Note: the PDK is modified. The flow below ran on ASAP7 with modified .lib files, in which the cells' delays, pin capacitances and power were randomly rescaled. The results are therefore not those of the original ASAP7. The other PDK files (.lef, .gds, wire RC) are unchanged.

===== src/rtl/apb_reg_completer_if.sv =====
// APB3 bus bundle between a requester and the register completer.
// Clock and reset travel as plain ports beside it.
interface apb_reg_completer_if #(
    parameter int ADDR_WIDTH = 32,
    parameter int DATA_WIDTH = 32
);
    logic [ADDR_WIDTH-1:0] paddr;
    logic [2:0]            pprot;
    logic                  psel;
    logic                  penable;
    logic                  pwrite;
    logic [DATA_WIDTH-1:0] pwdata;
    logic [DATA_WIDTH-1:0] prdata;
    logic                  pready;
    logic                  pslverr;

    modport master (
        output paddr, pprot, psel, penable, pwrite, pwdata,
        input  prdata, pready, pslverr
    );

    modport slave (
        input  paddr, pprot, psel, penable, pwrite, pwdata,
        output prdata, pready, pslverr
    );
endinterface


===== src/rtl/apb_reg_completer.sv =====
// APB3 completer with ID, cycle counter, W1C status and scratch registers.
// Inserts WAIT_STATES access cycles and flags protocol violations via irq.
module apb_reg_completer #(
    parameter int          ADDR_WIDTH  = 32,
    parameter int          DATA_WIDTH  = 32,
    parameter int          NUM_REGS    = 16,
    parameter int          WAIT_STATES = 0,
    parameter logic [31:0] ID_VALUE    = 32'hA5B0_0001
) (
    input  logic pclk,
    input  logic preset,
    apb_reg_completer_if.slave bus,
    output logic irq
);
    localparam int IW = $clog2(NUM_REGS);

    typedef enum logic {IDLE, ACCESS} state_t;

    state_t                state, state_n;
    logic [ADDR_WIDTH-1:0] addr_q, addr_n;
    logic                  wr_q, wr_n;
    logic                  err_q, err_n;
    logic [3:0]            cnt_q, cnt_n;
    logic [31:0]           cycles;
    logic [1:0]            status, status_n;
    logic [DATA_WIDTH-1:0] regs [NUM_REGS];
    logic [IW-1:0]         idx;
    logic                  done;
    logic                  proto_set;
    logic                  commit;
    logic                  unused;

    assign unused = ^bus.pprot;
    assign idx    = addr_q[2 +: IW];

    function automatic logic dec_err(
        input logic [ADDR_WIDTH-1:0] a,
        input logic                  w
    );
        logic [IW-1:0] i;
        i = a[2 +: IW];
        dec_err = (a[1:0] != 2'b00)
               || ((a >> (IW + 2)) != '0)
               || (w && (i == IW'(0) || i == IW'(1)));
    endfunction

    always_ff @(posedge pclk or posedge preset) begin
        if (preset) begin
            state  <= IDLE;
            addr_q <= '0;
            wr_q   <= 1'b0;
            err_q  <= 1'b0;
            cnt_q  <= '0;
        end else begin
            state  <= state_n;
            addr_q <= addr_n;
            wr_q   <= wr_n;
            err_q  <= err_n;
            cnt_q  <= cnt_n;
        end
    end

    // Latched setup values stay authoritative for the whole access phase.
    always_comb begin
        state_n   = state;
        addr_n    = addr_q;
        wr_n      = wr_q;
        err_n     = err_q;
        cnt_n     = cnt_q;
        proto_set = 1'b0;
        done      = 1'b0;
        unique case (state)
            IDLE: begin
                if (bus.psel && !bus.penable) begin
                    addr_n  = bus.paddr;
                    wr_n    = bus.pwrite;
                    err_n   = dec_err(bus.paddr, bus.pwrite);
                    cnt_n   = 4'(WAIT_STATES);
                    state_n = ACCESS;
                end else if (bus.psel && bus.penable) begin
                    proto_set = 1'b1;
                end
            end
            ACCESS: begin
                if (!bus.psel) begin
                    proto_set = 1'b1;
                    state_n   = IDLE;
                end else begin
                    if (bus.paddr != addr_q || bus.pwrite != wr_q)
                        proto_set = 1'b1;
                    if (!bus.penable) begin
                        proto_set = 1'b1;
                    end else if (cnt_q != 4'd0) begin
                        cnt_n = cnt_q - 4'd1;
                    end else begin
                        done    = 1'b1;
                        state_n = IDLE;
                    end
                end
            end
            default: state_n = IDLE;
        endcase
    end

    assign bus.pready  = done;
    assign bus.pslverr = done && err_q;
    assign commit      = done && wr_q && !err_q;

    always_comb begin
        bus.prdata = '0;
        if (done && !wr_q && !err_q) begin
            case (idx)
                IW'(0):  bus.prdata = DATA_WIDTH'(ID_VALUE);
                IW'(1):  bus.prdata = DATA_WIDTH'(cycles);
                IW'(2):  bus.prdata = DATA_WIDTH'(status);
                default: bus.prdata = regs[idx];
            endcase
        end
    end

    // Hardware sets are applied after the W1C clear so they win.
    always_comb begin
        status_n = status;
        if (commit && idx == IW'(2))
            status_n = status & ~bus.pwdata[1:0];
        if (proto_set)
            status_n[0] = 1'b1;
        if (done && err_q)
            status_n[1] = 1'b1;
    end

    always_ff @(posedge pclk or posedge preset) begin
        if (preset) begin
            cycles <= '0;
            status <= '0;
        end else begin
            cycles <= cycles + 32'd1;
            status <= status_n;
        end
    end

    always_ff @(posedge pclk or posedge preset) begin
        if (preset) begin
            for (int i = 0; i < NUM_REGS; i++)
                regs[i] <= '0;
        end else if (commit && idx >= IW'(3)) begin
            regs[idx] <= bus.pwdata;
        end
    end

    assign irq = status[0] | status[1];
endmodule


===== src/flat_wrapper.sv =====
// flat-port wrapper written by rule: the top's interface ports become plain ports
module apb_reg_completer_flat 
#(
    parameter int          ADDR_WIDTH  = 32,
    parameter int          DATA_WIDTH  = 32,
    parameter int          NUM_REGS    = 16,
    parameter int          WAIT_STATES = 0,
    parameter logic [31:0] ID_VALUE    = 32'hA5B0_0001
)
  (pclk, preset, irq, bus_paddr, bus_pprot, bus_psel, bus_penable, bus_pwrite, bus_pwdata, bus_prdata, bus_pready, bus_pslverr);
  apb_reg_completer_if #(.ADDR_WIDTH(ADDR_WIDTH), .DATA_WIDTH(DATA_WIDTH)) bus_i ();
  input  logic pclk;
  input  logic preset;
  output logic irq;
  input wire logic [$bits(bus_i.paddr)-1:0] bus_paddr;
  input wire logic [$bits(bus_i.pprot)-1:0] bus_pprot;
  input wire logic [$bits(bus_i.psel)-1:0] bus_psel;
  input wire logic [$bits(bus_i.penable)-1:0] bus_penable;
  input wire logic [$bits(bus_i.pwrite)-1:0] bus_pwrite;
  input wire logic [$bits(bus_i.pwdata)-1:0] bus_pwdata;
  output wire logic [$bits(bus_i.prdata)-1:0] bus_prdata;
  output wire logic [$bits(bus_i.pready)-1:0] bus_pready;
  output wire logic [$bits(bus_i.pslverr)-1:0] bus_pslverr;
  assign bus_i.paddr = bus_paddr;
  assign bus_i.pprot = bus_pprot;
  assign bus_i.psel = bus_psel;
  assign bus_i.penable = bus_penable;
  assign bus_i.pwrite = bus_pwrite;
  assign bus_i.pwdata = bus_pwdata;
  assign bus_prdata = bus_i.prdata;
  assign bus_pready = bus_i.pready;
  assign bus_pslverr = bus_i.pslverr;
  apb_reg_completer #(.ADDR_WIDTH(ADDR_WIDTH), .DATA_WIDTH(DATA_WIDTH), .NUM_REGS(NUM_REGS), .WAIT_STATES(WAIT_STATES), .ID_VALUE(ID_VALUE)) u_core (.pclk(pclk), .preset(preset), .bus(bus_i), .irq(irq));
endmodule

===== config.mk =====
export PLATFORM = asap7
export DESIGN_NAME = apb_reg_completer_flat
export DESIGN_NICKNAME = d
export VERILOG_FILES = /design/src/rtl/apb_reg_completer_if.sv /design/src/rtl/apb_reg_completer.sv /design/src/flat_wrapper.sv
export SDC_FILE = /design/constraint.sdc
export NUM_CORES = 1
export LEC_CHECK = 0
export ABC_AREA = 0
export ABC_CLOCK_PERIOD_IN_PS = 2210
export BUFFER_PORTS_ARGS = -buffer_cell BUFx3_ASAP7_75t_R
export CAP_MARGIN = 15
export CORE_MARGIN = 1.5
export CORE_UTILIZATION = 45
export CORNER = TC
export CTS_BUF_LIST = BUFx8_ASAP7_75t_R
export DETAILED_ROUTE_END_ITERATION = 10
export PLACE_DENSITY = 0.64
export SYNTH_ARGS = -nofsm -noshare
export SYNTH_HDL_FRONTEND = slang
export SYNTH_SLANG_ARGS = --single-unit
export TC_NLDM_LIB_FILES = /design/modified/asap7sc7p5t_AO_RVT_TT_nldm_211120.lib /design/modified/asap7sc7p5t_INVBUF_RVT_TT_nldm_220122.lib /design/modified/asap7sc7p5t_OA_RVT_TT_nldm_211120.lib /design/modified/asap7sc7p5t_SIMPLE_RVT_TT_nldm_211120.lib /design/modified/asap7sc7p5t_SEQ_RVT_TT_nldm_220123.lib

===== constraint.sdc =====
# times in ps, capacitances in fF
create_clock -name pclk -period 2210 [get_ports pclk]
set_input_delay 331.5 -clock pclk [delete_from_list [all_inputs] [get_ports pclk]]
set_output_delay 331.5 -clock pclk [all_outputs]
set_load 2 [all_outputs]

===== asap7_excerpts/config.mk =====
# Excerpt of asap7/config.mk
# A value set with ?= is a default, which the design's own settings replace.
export DONT_USE_CELLS          = *x1p*_ASAP7* *xp*_ASAP7*
export DONT_USE_CELLS          += SDF* ICG*
export IO_PLACER_H             ?= M4
export IO_PLACER_V             ?= M5
export MIN_ROUTING_LAYER       ?= M2
export MIN_CLK_ROUTING_LAYER   ?= M4
export MAX_ROUTING_LAYER       ?= M7

===== asap7_excerpts/tech.lef =====
# Excerpt of asap7/lef/asap7_tech_1x_201209.lef
LAYER M2
  TYPE ROUTING ;
  DIRECTION HORIZONTAL ;
  WIDTH 0.018 ;
  PITCH 0.045 0.036 ;
END M2
LAYER M3
  TYPE ROUTING ;
  DIRECTION VERTICAL ;
  PITCH 0.036 ;
  WIDTH 0.018 ;
END M3
LAYER M4
  TYPE ROUTING ;
  DIRECTION HORIZONTAL ;
  PITCH 0.048 ;
  WIDTH 0.024 ;
END M4
LAYER M5
  TYPE ROUTING ;
  DIRECTION VERTICAL ;
  PITCH 0.048 ;
  WIDTH 0.024 ;
END M5
LAYER M6
  TYPE ROUTING ;
  DIRECTION HORIZONTAL ;
  PITCH 0.064 ;
  WIDTH 0.032 ;
END M6
LAYER M7
  TYPE ROUTING ;
  DIRECTION VERTICAL ;
  PITCH 0.064 ;
  WIDTH 0.032 ;
  TYPE ROUTING ;
  DIRECTION VERTICAL ;
END M7
# Excerpt of asap7/lef/asap7sc7p5t_28_R_1x_220121a.lef
SITE asap7sc7p5t
  CLASS CORE ;
  SIZE 0.054 BY 0.270 ;
END asap7sc7p5t

===== asap7_excerpts/setRC.tcl =====
# Excerpt of asap7/setRC.tcl
# kohm/um and fF/um, for estimates until the routed wires are extracted.
set_layer_rc -layer M2 -resistance 4.62311E-02 -capacitance 1.84542E-01
set_layer_rc -layer M3 -resistance 3.63251E-02 -capacitance 1.53955E-01
set_layer_rc -layer M4 -resistance 2.03083E-02 -capacitance 1.89434E-01
set_layer_rc -layer M5 -resistance 1.93005E-02 -capacitance 1.71593E-01
set_layer_rc -layer M6 -resistance 1.18619E-02 -capacitance 1.76146E-01
set_layer_rc -layer M7 -resistance 1.25311E-02 -capacitance 1.47030E-01
set_wire_rc -signal -resistance 3.23151E-02 -capacitance 1.73323E-01
set_wire_rc -clock -resistance 5.13971E-02 -capacitance 1.44549E-01

===== asap7_excerpts/modified/cells.lib =====
/* modified .lib: these are not the original PDK's values */
/* An excerpt, not the whole library; the values are the modified ones that the flow read. It holds,
   for a selection of cell families, the type with the most total area after synthesis of the first
   run. Some cells of the worst setup path after layout of the first run are included. Some of that
   path's arcs have their delay table, with only the index points near the path's slews and loads.
   Where several tables fit an arc's edges, the slowest sets its delay; tables that set no delay on
   this path are left out. Further tables are examples, with their first few index points only.
   Units and nominal conditions, the same in each file, are given once. Everything else is left out.
   */
/* /design/modified/asap7sc7p5t_AO_RVT_TT_nldm_211120.lib (modified) */
library (asap7sc7p5t_AO_RVT_TT_nldm_211120) {
  delay_model : table_lookup;
  capacitive_load_unit (1,ff);
  leakage_power_unit : "1pW";
  time_unit : "1ps";
  voltage_unit : "1V";
  nom_voltage : 0.7;
  lu_table_template (delay_template_7x7_x1) {
    variable_1 : input_net_transition;
    variable_2 : total_output_net_capacitance;
  }
  cell (AO21x1_ASAP7_75t_R) {
    area : 0.08748;
    leakage_power () {
      value : 162.586;
    }
    pin (Y) {
      direction : output;
      function : "(A1 * A2) + (B)";
      timing () {
        related_pin : "A1";
        timing_sense : positive_unate;
        timing_type : combinational;
        cell_rise (delay_template_7x7_x1) {
          index_1 ("5, 10, 20");
          index_2 ("0.72, 1.44");
          values ( \
            "16.4919, 19.7289", \
            "17.5878, 20.8231", \
            "19.6007, 22.8395" \
          );
        }
      }
    }
    pin (A1) {
      direction : input;
      capacitance : 0.422579;
    }
    pin (A2) {
      direction : input;
      capacitance : 0.433215;
    }
    pin (B) {
      direction : input;
      capacitance : 0.43376;
    }
  }
}
/* /design/modified/asap7sc7p5t_INVBUF_RVT_TT_nldm_220122.lib (modified) */
library (asap7sc7p5t_INVBUF_RVT_TT_nldm_211120) {
  lu_table_template (delay_template_7x7_x1) {
    variable_1 : input_net_transition;
    variable_2 : total_output_net_capacitance;
  }
  cell (BUFx2_ASAP7_75t_R) {
    area : 0.0729;
    leakage_power () {
      value : 115.962;
    }
    pin (Y) {
      direction : output;
      function : "A";
    }
    pin (A) {
      direction : input;
      capacitance : 0.475508;
    }
  }
  cell (BUFx3_ASAP7_75t_R) {
    area : 0.08748;
    pin (Y) {
      direction : output;
      function : "A";
      timing () {
        related_pin : "A";
        timing_sense : positive_unate;
        timing_type : combinational;
        cell_fall (delay_template_7x7_x1) {
          index_1 ("10, 20, 40");
          index_2 ("1.44, 2.88");
          values ( \
            "19.0662, 21.3891", \
            "22.9034, 25.2059", \
            "29.3577, 31.7799" \
          );
        }
      }
    }
    pin (A) {
      direction : input;
      capacitance : 0.560335;
    }
  }
  cell (INVx1_ASAP7_75t_R) {
    area : 0.04374;
    leakage_power () {
      value : 57.8094;
    }
    pin (Y) {
      direction : output;
      function : "!A";
      timing () {
        related_pin : "A";
        timing_sense : negative_unate;
        timing_type : combinational;
        cell_rise (delay_template_7x7_x1) {
          index_1 ("5, 10");
          index_2 ("0.72, 1.44, 2.88");
          values ( \
            "7.25251, 10.3333, 16.3543", \
            "9.13433, 12.1967, 18.1785" \
          );
        }
      }
    }
    pin (A) {
      direction : input;
      capacitance : 0.632327;
    }
  }
}
/* /design/modified/asap7sc7p5t_OA_RVT_TT_nldm_211120.lib (modified) */
library (asap7sc7p5t_OA_RVT_TT_nldm_211120) {
  lu_table_template (delay_template_7x7_x1) {
    variable_1 : input_net_transition;
    variable_2 : total_output_net_capacitance;
  }
  power_lut_template (power_template_7x7_x1) {
    variable_1 : input_transition_time;
    variable_2 : total_output_net_capacitance;
  }
  cell (OA211x2_ASAP7_75t_R) {
    area : 0.11664;
    pin (Y) {
      direction : output;
      function : "(A1 * B * C) + (A2 * B * C)";
      timing () {
        related_pin : "B";
        timing_sense : positive_unate;
        timing_type : combinational;
        when : "(A1 * A2 * C)";
        cell_fall (delay_template_7x7_x1) {
          index_1 ("20, 40");
          index_2 ("1.44, 2.88");
          values ( \
            "40.1358, 44.159", \
            "47.7278, 51.6978" \
          );
        }
      }
    }
    pin (A1) {
      direction : input;
      capacitance : 0.497854;
    }
    pin (A2) {
      direction : input;
      capacitance : 0.527246;
    }
    pin (B) {
      direction : input;
      capacitance : 0.401688;
    }
    pin (C) {
      direction : input;
      capacitance : 0.412543;
    }
  }
  cell (OA21x2_ASAP7_75t_R) {
    area : 0.10206;
    leakage_power () {
      value : 273.846;
    }
    pin (Y) {
      direction : output;
      function : "(A1 * B) + (A2 * B)";
      internal_power () {
        related_pin : "B";
        when : "(!A1 * A2)";
        rise_power (power_template_7x7_x1) {
          index_1 ("5, 10, 20");
          index_2 ("1.44, 2.88, 5.76");
          values ( \
            "0.187079, 0.196119, 0.205292", \
            "0.183091, 0.191859, 0.201265", \
            "0.178583, 0.182643, 0.192859" \
          );
        }
      }
    }
    pin (A1) {
      direction : input;
      capacitance : 0.565778;
    }
    pin (A2) {
      direction : input;
      capacitance : 0.596589;
    }
    pin (B) {
      direction : input;
      capacitance : 0.584107;
    }
  }
}
/* /design/modified/asap7sc7p5t_SIMPLE_RVT_TT_nldm_211120.lib (modified) */
library (asap7sc7p5t_SIMPLE_RVT_TT_nldm_211120) {
  lu_table_template (delay_template_7x7_x1) {
    variable_1 : input_net_transition;
    variable_2 : total_output_net_capacitance;
  }
  power_lut_template (power_template_7x7_x1) {
    variable_1 : input_transition_time;
    variable_2 : total_output_net_capacitance;
  }
  cell (AND4x1_ASAP7_75t_R) {
    area : 0.10206;
    leakage_power () {
      value : 131.743;
    }
    pin (Y) {
      direction : output;
      function : "(A * B * C * D)";
      timing () {
        related_pin : "B";
        timing_sense : positive_unate;
        timing_type : combinational;
        cell_fall (delay_template_7x7_x1) {
          index_1 ("10, 20");
          index_2 ("0.72, 1.44");
          values ( \
            "16.1113, 18.7184", \
            "19.4353, 22.0436" \
          );
        }
      }
    }
    pin (A) {
      direction : input;
      capacitance : 0.46975;
    }
    pin (B) {
      direction : input;
      capacitance : 0.436492;
    }
    pin (C) {
      direction : input;
      capacitance : 0.43395;
    }
    pin (D) {
      direction : input;
      capacitance : 0.448545;
    }
  }
  cell (NAND2x1_ASAP7_75t_R) {
    area : 0.08748;
    leakage_power () {
      value : 77.5502;
    }
    pin (Y) {
      direction : output;
      function : "(!A) + (!B)";
      timing () {
        related_pin : "A";
        timing_sense : negative_unate;
        timing_type : combinational;
        cell_fall (delay_template_7x7_x1) {
          index_1 ("160, 320");
          index_2 ("0.72, 1.44");
          values ( \
            "25.3949, 33.3664", \
            "26.2292, 38.0251" \
          );
        }
      }
      internal_power () {
        related_pin : "B";
        rise_power (power_template_7x7_x1) {
          index_1 ("5, 10");
          index_2 ("0.72, 1.44, 2.88");
          values ( \
            "0.162872, 0.169351, 0.174598", \
            "0.156464, 0.16154, 0.167412" \
          );
        }
      }
    }
    pin (A) {
      direction : input;
      capacitance : 0.901067;
    }
    pin (B) {
      direction : input;
      capacitance : 0.901201;
    }
  }
  cell (NOR2x1_ASAP7_75t_R) {
    area : 0.08748;
    leakage_power () {
      value : 71.3946;
    }
    pin (Y) {
      direction : output;
      function : "(!A * !B)";
      timing () {
        related_pin : "A";
        timing_sense : negative_unate;
        timing_type : combinational;
        cell_rise (delay_template_7x7_x1) {
          index_1 ("5, 10");
          index_2 ("0.72, 1.44, 2.88");
          values ( \
            "9.30614, 12.1194, 17.6615", \
            "10.8138, 13.6492, 19.2202" \
          );
        }
      }
    }
    pin (A) {
      direction : input;
      capacitance : 0.821115;
    }
    pin (B) {
      direction : input;
      capacitance : 0.834088;
    }
  }
  cell (OR3x1_ASAP7_75t_R) {
    area : 0.08748;
    leakage_power () {
      value : 95.8229;
    }
    pin (Y) {
      direction : output;
      function : "(A) + (B) + (C)";
      timing () {
        related_pin : "A";
        timing_sense : positive_unate;
        timing_type : combinational;
        cell_rise (delay_template_7x7_x1) {
          index_1 ("5, 10");
          index_2 ("0.72, 1.44, 2.88");
          values ( \
            "12.2403, 15.0558, 20.4062", \
            "13.782, 16.5921, 21.951" \
          );
        }
      }
    }
    pin (A) {
      direction : input;
      capacitance : 0.461377;
    }
    pin (B) {
      direction : input;
      capacitance : 0.431388;
    }
    pin (C) {
      direction : input;
      capacitance : 0.431611;
    }
  }
  cell (TIEHIx1_ASAP7_75t_R) {
    area : 0.04374;
    leakage_power () {
      value : 1.06097;
    }
    pin (H) {
      direction : output;
      function : "1";
    }
  }
  cell (XOR2x2_ASAP7_75t_R) {
    area : 0.16038;
    leakage_power () {
      value : 181.864;
    }
    pin (Y) {
      direction : output;
      function : "(A * !B) + (!A * B)";
      timing () {
        related_pin : "A";
        timing_sense : positive_unate;
        timing_type : combinational;
        when : "!B";
        cell_rise (delay_template_7x7_x1) {
          index_1 ("5, 10, 20");
          index_2 ("1.44, 2.88, 5.76");
          values ( \
            "20.3816, 23.8383, 29.7624", \
            "21.449, 24.9032, 30.8273", \
            "23.428, 26.8662, 32.7696" \
          );
        }
      }
    }
    pin (A) {
      direction : input;
      capacitance : 0.985296;
    }
    pin (B) {
      direction : input;
      capacitance : 1.04007;
    }
  }
}
/* /design/modified/asap7sc7p5t_SEQ_RVT_TT_nldm_220123.lib (modified) */
library (asap7sc7p5t_SEQ_RVT_TT_nldm_220123) {
  lu_table_template (delay_template_7x7) {
    variable_1 : input_net_transition;
    variable_2 : total_output_net_capacitance;
  }
  power_lut_template (passive_power_template_7x1) {
    variable_1 : input_transition_time;
  }
  cell (DFFASRHQNx1_ASAP7_75t_R) {
    area : 0.37908;
    leakage_power () {
      value : 225.073;
    }
    pin (QN) {
      direction : output;
      function : "IQN";
      timing () {
        related_pin : "CLK";
        timing_sense : non_unate;
        timing_type : rising_edge;
        cell_rise (delay_template_7x7) {
          index_1 ("5, 10, 20");
          index_2 ("5.76, 11.52, 23.04");
          values ( \
            "70.4067, 92.0144, 132.958", \
            "71.9462, 93.5541, 134.497", \
            "74.9353, 96.5614, 137.365" \
          );
        }
      }
    }
    pin (CLK) {
      direction : input;
      capacitance : 0.513818;
      internal_power () {
        when : "(!D * !RESETN * !SETN * !QN)";
        rise_power (passive_power_template_7x1) {
          index_1 ("5, 10, 20");
          values ( \
            "0.234972, 0.232415, 0.228121" \
          );
        }
      }
    }
    pin (D) {
      direction : input;
      capacitance : 0.623464;
    }
    pin (RESETN) {
      direction : input;
      capacitance : 0.821167;
    }
    pin (SETN) {
      direction : input;
      capacitance : 1.19819;
    }
    ff (IQN,IQNN) {
      clear : "!SETN";
      clocked_on : "CLK";
      next_state : "!D";
      preset : "!RESETN";
    }
  }
}

(results with the modified .lib)
==> Use of the excerpt's cells after synthesis of the first run <==
{ "synth_cells_by_type": {"columns": ["cell_type", "n", "area_um2"], "rows": [
  ["DFFASRHQNx1", 489, 185.370],
  ["NAND2x1", 679, 59.399],
  ["OA21x2", 497, 50.724],
  ["OA211x2", 192, 22.395],
  ["BUFx2", 171, 12.466],
  ["INVx1", 207, 9.054],
  ["OR3x1", 48, 4.199],
  ["XOR2x2", 21, 3.368],
  ["AND4x1", 26, 2.654],
  ["NOR2x1", 29, 2.537],
  ["BUFx3", 23, 2.012],
  ["AO21x1", 18, 1.575],
  ["TIEHIx1", 1, 0.044],
  ["other types (17)", 204, 24.873],
  ["all cells", 2605, 380.669]
]} }

==> Slew, load and delay along the final worst setup path of the first run <==
With extracted wires. A load is pins plus wire; the timer also models wire resistance, so a delay can differ from the table's value at that load.
{ "layout_launch": {"kind": "register -> output", "launch_clk_at_ps": 92.6} }
{ "layout_arcs": {"columns": ["cell_type", "pins", "edges", "wire_delay_in_ps", "input_transition_ps", "load_fF", "arc_delay_ps"], "rows": [
  ["DFFASRHQNx1", "CLK to QN", "rise to rise", 0.0, 13.6, 20.45, 123.1],
  ["BUFx6f", "A to Y", "rise to rise", 3.2, 178.0, 94.49, 77.1],
  ["BUFx6f", "A to Y", "rise to rise", 42.3, 213.2, 102.38, 96.3],
  ["BUFx3", "A to Y", "rise to rise", 50.8, 236.9, 58.85, 119.1],
  ["NAND2x1", "A to Y", "rise to fall", 35.1, 226.3, 0.51, 22.9],
  ["OA211x2", "B to Y", "fall to fall", 0.1, 37.8, 0.56, 44.4],
  ["OA33x2", "A2 to Y", "fall to fall", 0.0, 17.1, 0.63, 40.8],
  ["AND4x1", "B to Y", "fall to fall", 0.1, 15.8, 0.83, 18.4],
  ["OA21x2", "A1 to Y", "fall to fall", 0.1, 10.7, 0.74, 23.6],
  ["BUFx3", "A to Y", "fall to fall", 0.1, 10.8, 2.25, 20.6]
]} }
{ "layout_capture": {"t_arrival_ps": 810.9, "t_required_ps": 1878.5, "path_slack_ps": 1067.6} }

(results with the modified .lib)
==> reports/results.txt, run 1 <==
Global placer's final weighted congestion: 0.5558
Max_cap viols: 0
Clock Sinks: 489
# setup viols final: 0
Seq cells post-synth: 489
Tmin final: 1142 ps
Setup TNS: 0 ps
Fill count: 4,123
Crit start category: register
Clock transition at path regs: 15 ps
GR Layer Usage M3: 20.43%
Mapped Area: 380.7 µm²
Worst-path maximum fanout: 119
CP Depth: 9
Worst setup path class: register to output pin
Total length of routed wires: 8689 µm
Die span in y: 32.08 µm
Final Total Pwr: 534.7 µW
H-tree Lvls: 3
Worst vdd ir: 419.3 µV
Final HPWL DP: 5123 µm
PD cells: 1279 nW/µm²
Cells along the critical path: BUFx6f, BUFx6f, BUFx3, NAND2x1, OA211x2, OA33x2, AND4x1, OA21x2, BUFx3
Slew margin rel.: 11.21%
Largest net degree at the start of global routing: 120
TritonCTS Buffers: 72
Top_reg_cell synth: DFFASRHQNx1
Syn avg cell area: 0.1461 µm²
Clock Latency Late Sink: 93 ps
Fmax: 875.3 MHz
Number of global-route vias before repair: 23.13k
Fin nets: 3,148
Number of cells on the worst reg-to-reg path: 6
M4 GRT Util: 2.086%
Slew @ Worst Pin: 284.1 ps
Vias: 25.99k
Number of diodes: 0
Mapped Cells: 2,605
Setup bufs post-CTS: 0
Fin. max-slew vios: 0
Final Util: 49.80%
# rows: 107
First-pass GRT wire length: 13,220 µm
PostCTS Resize Cnt: 0
Most Crowded Layer GR: M2
Distinct cell type count after synthesis: 30
Fin. Hold Viols: 0
Async set or reset register ratio after synthesis: 100.0%
Hold buffers post-CTS: 0
Sequential share of the synthesized area: 48.70%
Remaining Overflow, GRT: 0
Port Buffers: 103
Initial Util: 45.35%
Clk buf depth: 3
Die Width: 32.08 µm
Layout area overhead: 9.797%
Status: complete, no violations
First-pass iteration count of the detailed router: 4
WP buf/inv: 4
Hold path depth: 1
Crit path DAT: 811 ps
Gr usage total: 9.977%
Fin crit share: 51.69%
Detailed-route vias per instance: 7.686
Synth Warn #: 1
Top post-synthesis cells by area: DFFASRHQNx1 (49%), NAND2x1 (16%), OA21x2 (13%), OA211x2 (5.9%), BUFx2 (3.3%)
Layout cell share with drive strength beyond 1: 32.40%
Cell taking the most area after synthesis: DFFASRHQNx1
M2 Use GR: 23.98%
CTS Root Cell: BUFx8
Hold/Removal Path Class: register to register
Clock Skews: 7.108 ps
Core box area: 839.3 µm²
Crit. End Element: output pin
CP required: 1879 ps
Yosys top cell area share: 48.70%
CP max stage delay: 123 ps
Drt initial violations: 718
Post-route ant nets: 0
RSZ-0062 raised after global routing: no
Delay-heaviest family, CP: buffers and inverters
CTS tree: built
IO Count: 107
Drt wl/cell: 2.569 µm
DRC viols: 0
Leak pwr: 0.3351 µW
Die outline area: 1029 µm²
Max stage delay cell, worst path: DFFASRHQNx1
## area by class of cell
type / instances / area, µm² / area share, %
tap: 268 / 7.815 / 1.870
clock buffer: 73 / 12.77 / 3.056
clock inverter: 39 / 2.100 / 0.5023
sequential: 489 / 185.4 / 44.35
multi-input combinational: 1682 / 167.2 / 40.00
timing repair buffer: 135 / 12.22 / 2.923
inverter: 207 / 9.127 / 2.184
tie: 489 / 21.39 / 5.117
## worst register-to-register path: stages (launching register included)
cell         delay, ps
DFFASRHQNx1        123
BUFx6f              80
NAND2x1             78
OR4x1              117
BUFx3              101
NAND2x1             59
OA21x2              29
## placed cells by master (no fill, tap or decap), types with 18 or more instances in the layout
| cell | netlist | final |
|---|---|---|
| NAND2x1 | 679 | 679 |
| OA21x2 | 497 | 497 |
| DFFASRHQNx1 | 489 | 489 |
| TIEHIx1 | 1 | 489 |
| INVx1 | 207 | 230 |
| OA211x2 | 192 | 192 |
| BUFx3 | 23 | 128 |
| BUFx8 | 0 | 73 |
| OR3x1 | 48 | 48 |
| OR4x1 | 35 | 35 |
| NOR2x1 | 29 | 29 |
| AND4x1 | 26 | 26 |
| OA33x2 | 23 | 23 |
| OAI21x1 | 22 | 22 |
| XOR2x2 | 21 | 21 |
| XNOR2x2 | 19 | 19 |
| AO21x1 | 18 | 18 |
## cells by family (layout without fill, tap and decap cells)
kind of cell	Yosys count	in the layout	synth area share, %
compound gates	773	773	21.93
xor+xnor	40	40	1.685
buf+inv	433	454	7.377
flops	489	489	48.70
other cells	1	489	0.01149
simple gates	869	869	20.30
## registers in the layout (all words and copies together), names as in the netlist
register       cells
u_core.addr_q     32
u_core.status      2
u_core.wr_q        1
u_core.regs      416
u_core.cycles     32
u_core.state       1
u_core.cnt_q       4
u_core.err_q       1
## stage by stage
step,instances,area [µm²],hold WS (ps),worst slack (ps)
after floorplan,3093,402.0,52.20,276.7
after global placement,3270,403.1,59.55,1206
after detailed placement,3270,403.1,60.42,1203
after CTS,3382,418.0,60.16,1101
after global routing,3382,418.0,61.99,1054
final,3382,418.0,60.60,1068
## synthesized netlist by cell type (19+ instances only)
master / instances
AND4x1: 26
BUFx2: 171
BUFx3: 23
BUFx6f: 28
DFFASRHQNx1: 489
INVx1: 207
NAND2x1: 679
NOR2x1: 29
OA211x2: 192
OA21x2: 497
OA33x2: 23
OAI21x1: 22
OR3x1: 48
OR4x1: 35
XNOR2x2: 19
XOR2x2: 21
## power breakdown
group	leakage (µW)	switching, µW	internal, µW
logic	0.243	68.3	61.1
registers	0.0752	11.6	208
clock network	0.0167	103	82.4
## per-layer routing
metal / routed length (µm) / up-vias
M1: - / 9133
M2: 3207 / 14950
M3: 4303 / 1682
M4: 893 / 220
M5: 283 / 4
M6: 0 / 0
M7: 0 / -
## worst paths after layout
check / startpoint / to / slack, ps
worst max-delay path: u_core.addr_q[3] / bus_prdata[15] / 1068
worst min-delay path: u_core.cnt_q[2] / u_core.cnt_q[2] / 61
worst max register to register: u_core.addr_q[3] / u_core.regs[366] / 1605
worst min register to register: u_core.cnt_q[2] / u_core.cnt_q[2] / 61
max in group asynchronous: preset / u_core.regs[5] / 1593
min in group asynchronous: preset / u_core.regs[93] / 280
Note: power is estimated with default switching activity, not from simulation.
==> run 2, diff against run 1 <==
--- a/config.mk
+++ b/config.mk
@@ -6,7 +6,7 @@
 export NUM_CORES = 1
 export LEC_CHECK = 0
 export ABC_AREA = 0
-export ABC_CLOCK_PERIOD_IN_PS = 2210
+export ABC_CLOCK_PERIOD_IN_PS = 930
 export BUFFER_PORTS_ARGS = -buffer_cell BUFx3_ASAP7_75t_R
 export CAP_MARGIN = 15
 export CORE_MARGIN = 1.5
@@ -14,7 +14,7 @@
 export CORNER = TC
 export CTS_BUF_LIST = BUFx8_ASAP7_75t_R
 export DETAILED_ROUTE_END_ITERATION = 10
-export PLACE_DENSITY = 0.64
+export PLACE_DENSITY = 0.67
 export SYNTH_ARGS = -nofsm -noshare
 export SYNTH_HDL_FRONTEND = slang
 export SYNTH_SLANG_ARGS = --single-unit
==> constraint.sdc (replaced) <==
# times in ps, capacitances in fF
create_clock -name pclk -period 930 [get_ports pclk]
set_input_delay 139.5 -clock pclk [delete_from_list [all_inputs] [get_ports pclk]]
set_output_delay 139.5 -clock pclk [all_outputs]
set_load 2 [all_outputs]
(results with the modified .lib)
==> run 2 against run 1 <==
Core utilization rose by 0.13 points. Critical path depth fell by 2. Register-to-register slack got worse by 1300 ps.
==> reports/results.txt, run 2 (synthesis gave the netlist of run 1 again) <==
Worst setup path startpoint: u_core.addr_q[4]
CTS tree: built
TritonCTS Buffers: 72 (unchanged)
IO Count: 107 (unchanged)
Clock Latency Late Sink: 94 ps (about the same)
Crit start category: register
Commonest non-fill, non-tap cells in the layout: NAND2x1 (679), OA21x2 (497), DFFASRHQNx1 (489), TIEHIx1 (489), INVx1 (226)
Fin. max-slew vios: 0 (unchanged)
Remaining Overflow, GRT: 0 (unchanged)
# rows: 107 (unchanged)
Port Buffers: 103 (unchanged)
Clock Skews: 8.099 ps (+0.9907 ps)
Fin crit share: 74.84%
Tmin final: 696.0 ps
Drt initial violations: 529 (-26%)
Clk buf depth: 3 (unchanged)
Gr usage total: 9.929% (-0.048 points)
PostCTS Resize Cnt: 0 (unchanged)
Fin nets: 3,155 (+0.22%)
Setup bufs post-CTS: 0 (unchanged)
Slew margin rel.: 8.369% (-2.8 points)
Die span in y: 32.08 µm (unchanged)
DRC viols: 0 (unchanged)
CP required: 791 ps (-1088 ps)
Vias: 26.03k (+0.13%)
First-pass GRT wire length: 13,160 µm (-0.44%)
H-tree Lvls: 3 (unchanged)
Total length of routed wires: 8657 µm (-0.37%)
Worst setup path class: register to output pin
RR Startpoint: u_core.addr_q[4]
CTS Root Cell: BUFx8
Post-route ant nets: 0 (unchanged)
Worst vdd ir: 1205 µV (+190%)
Post-placement cell count: 3,277 (+0.21%)
Critical Path End: bus_prdata[6]
Biggest regs: u_core.regs x416, u_core.addr_q x32, u_core.cycles x32
Worst-path maximum fanout: 14 (-88%)
Status: complete, no violations
Post-Layout Cell Count: 3,393 (+0.33%)
Crit Reg-Reg Endpoint: u_core.regs[330]
Detailed-route vias per instance: 7.671 (-0.19%)
Setup TNS: 0 ps (unchanged)
Worst reg-to-reg setup slack: 298 ps (-1307 ps)
Leak pwr: 0.3365 µW (+0.42%)
Max_cap viols: 0 (unchanged)
PD cells: 3034 nW/µm² (+140%)
Initial Util: 45.35% (unchanged)
RSZ-0062 raised after global routing: no
Core box area: 839.3 µm² (unchanged)
Crit. End Element: output pin
Number of global-route vias before repair: 23.17k (+0.16%)
Slew @ Worst Pin: 293.2 ps (+9.094 ps)
# setup viols final: 0 (unchanged)
Number of diodes: 0 (unchanged)
Hold/Removal Path Class: input port to async pin
Number of flip-flops in the largest register: 416 (unchanged)
Most common cell after layout, fill and taps aside: NAND2x1
Die outline area: 1029 µm² (unchanged)
Fin. Hold Viols: 0 (unchanged)
Drt wl/cell: 2.551 µm (-0.69%)
Final Total Pwr: 1272 µW (+140%)
Global placer's final weighted congestion: 0.5621 (+1.1%)
Largest register by flop count: u_core.regs
Layout area overhead: 10.09%
First-pass iteration count of the detailed router: 4 (unchanged)
Crit path DAT: 557 ps (-254 ps)
Clock transition at path regs: 15 ps (about the same)
Largest net degree at the start of global routing: 105 (-13%)
Clock Sinks: 489 (unchanged)
Fmax: 1437 MHz
Layout cell share with drive strength beyond 1: 32.77% (+0.37 points)
Hold buffers post-CTS: 0 (unchanged)
Number of cells on the worst reg-to-reg path: 6 (unchanged)
Die Width: 32.08 µm (unchanged)
Final HPWL DP: 5215 µm (+1.8%)
-- run 2: worst min-delay path by stage --
stage,depth (start not counted),slack (ps),start,to
floorplan,0,52,u_core.cycles[0],u_core.cycles[0]
global placement,1,59,u_core.cnt_q[2],u_core.cnt_q[2]
detailed placement,1,62,u_core.cnt_q[2],u_core.cnt_q[2]
CTS,1,62,u_core.cnt_q[2],u_core.cnt_q[2]
global route,2,56,preset,u_core.regs[35]
finish,2,58,preset,u_core.regs[35]
-- run 2: report_power, final --
| group | switching (µW) | total [µW] | internal (µW) |
|---|---|---|---|
| registers | 28.4 | 523 | 495 |
| clock network | 246 | 441 | 195 |
| logic | 162 | 307 | 145 |
-- run 2: final cells by class --
class | count | area [µm²]
inverter | 207 | 9.215
sequential | 489 | 185.4
tap | 268 | 7.815
tie | 489 | 21.39
clock inverter | 44 | 2.683
clock buffer | 72 | 12.60
timing repair buffer | 142 | 12.83
multi-input combinational | 1682 | 167.2
fill | 4187 | 420.2
-- run 2: critical path: stages (launching register included) --
cell and delay, ps:
DFFASRHQNx1 79, INVx1 42, NAND2x1 132, BUFx3 70, OA33x2 35, AND4x1 40, OA21x2 28, BUFx3 19
-- run 2: per-stage QoR --
step | worst slack [ps] | area, µm² | hold slack, ps | util (%)
floorplan | 263.8 | 402.0 | 52.20 | -
global placement | 322.3 | 403.8 | 59.20 | 48.11
detailed placement | 319.3 | 403.8 | 62.43 | 48.11
CTS | 233.1 | 419.1 | 62.32 | 49.93
global route | 217.8 | 419.1 | 55.74 | 49.93
finish | 234.0 | 419.1 | 58.01 | 49.93
-- run 2: per-layer routing --
metal / share of wire [%] / vias to the layer above / routed length [µm] / global-route usage [%]
M6: 0 / 0 / 0 / 0
M7: 0 / - / 0 / 0
M5: 3.3 / 0 / 286 / 2.300
M1: - / 9151 / - / -
M2: 36 / 15010 / 3089 / 23.45
M4: 10 / 206 / 907 / 1.990
M3: 51 / 1660 / 4372 / 20.70
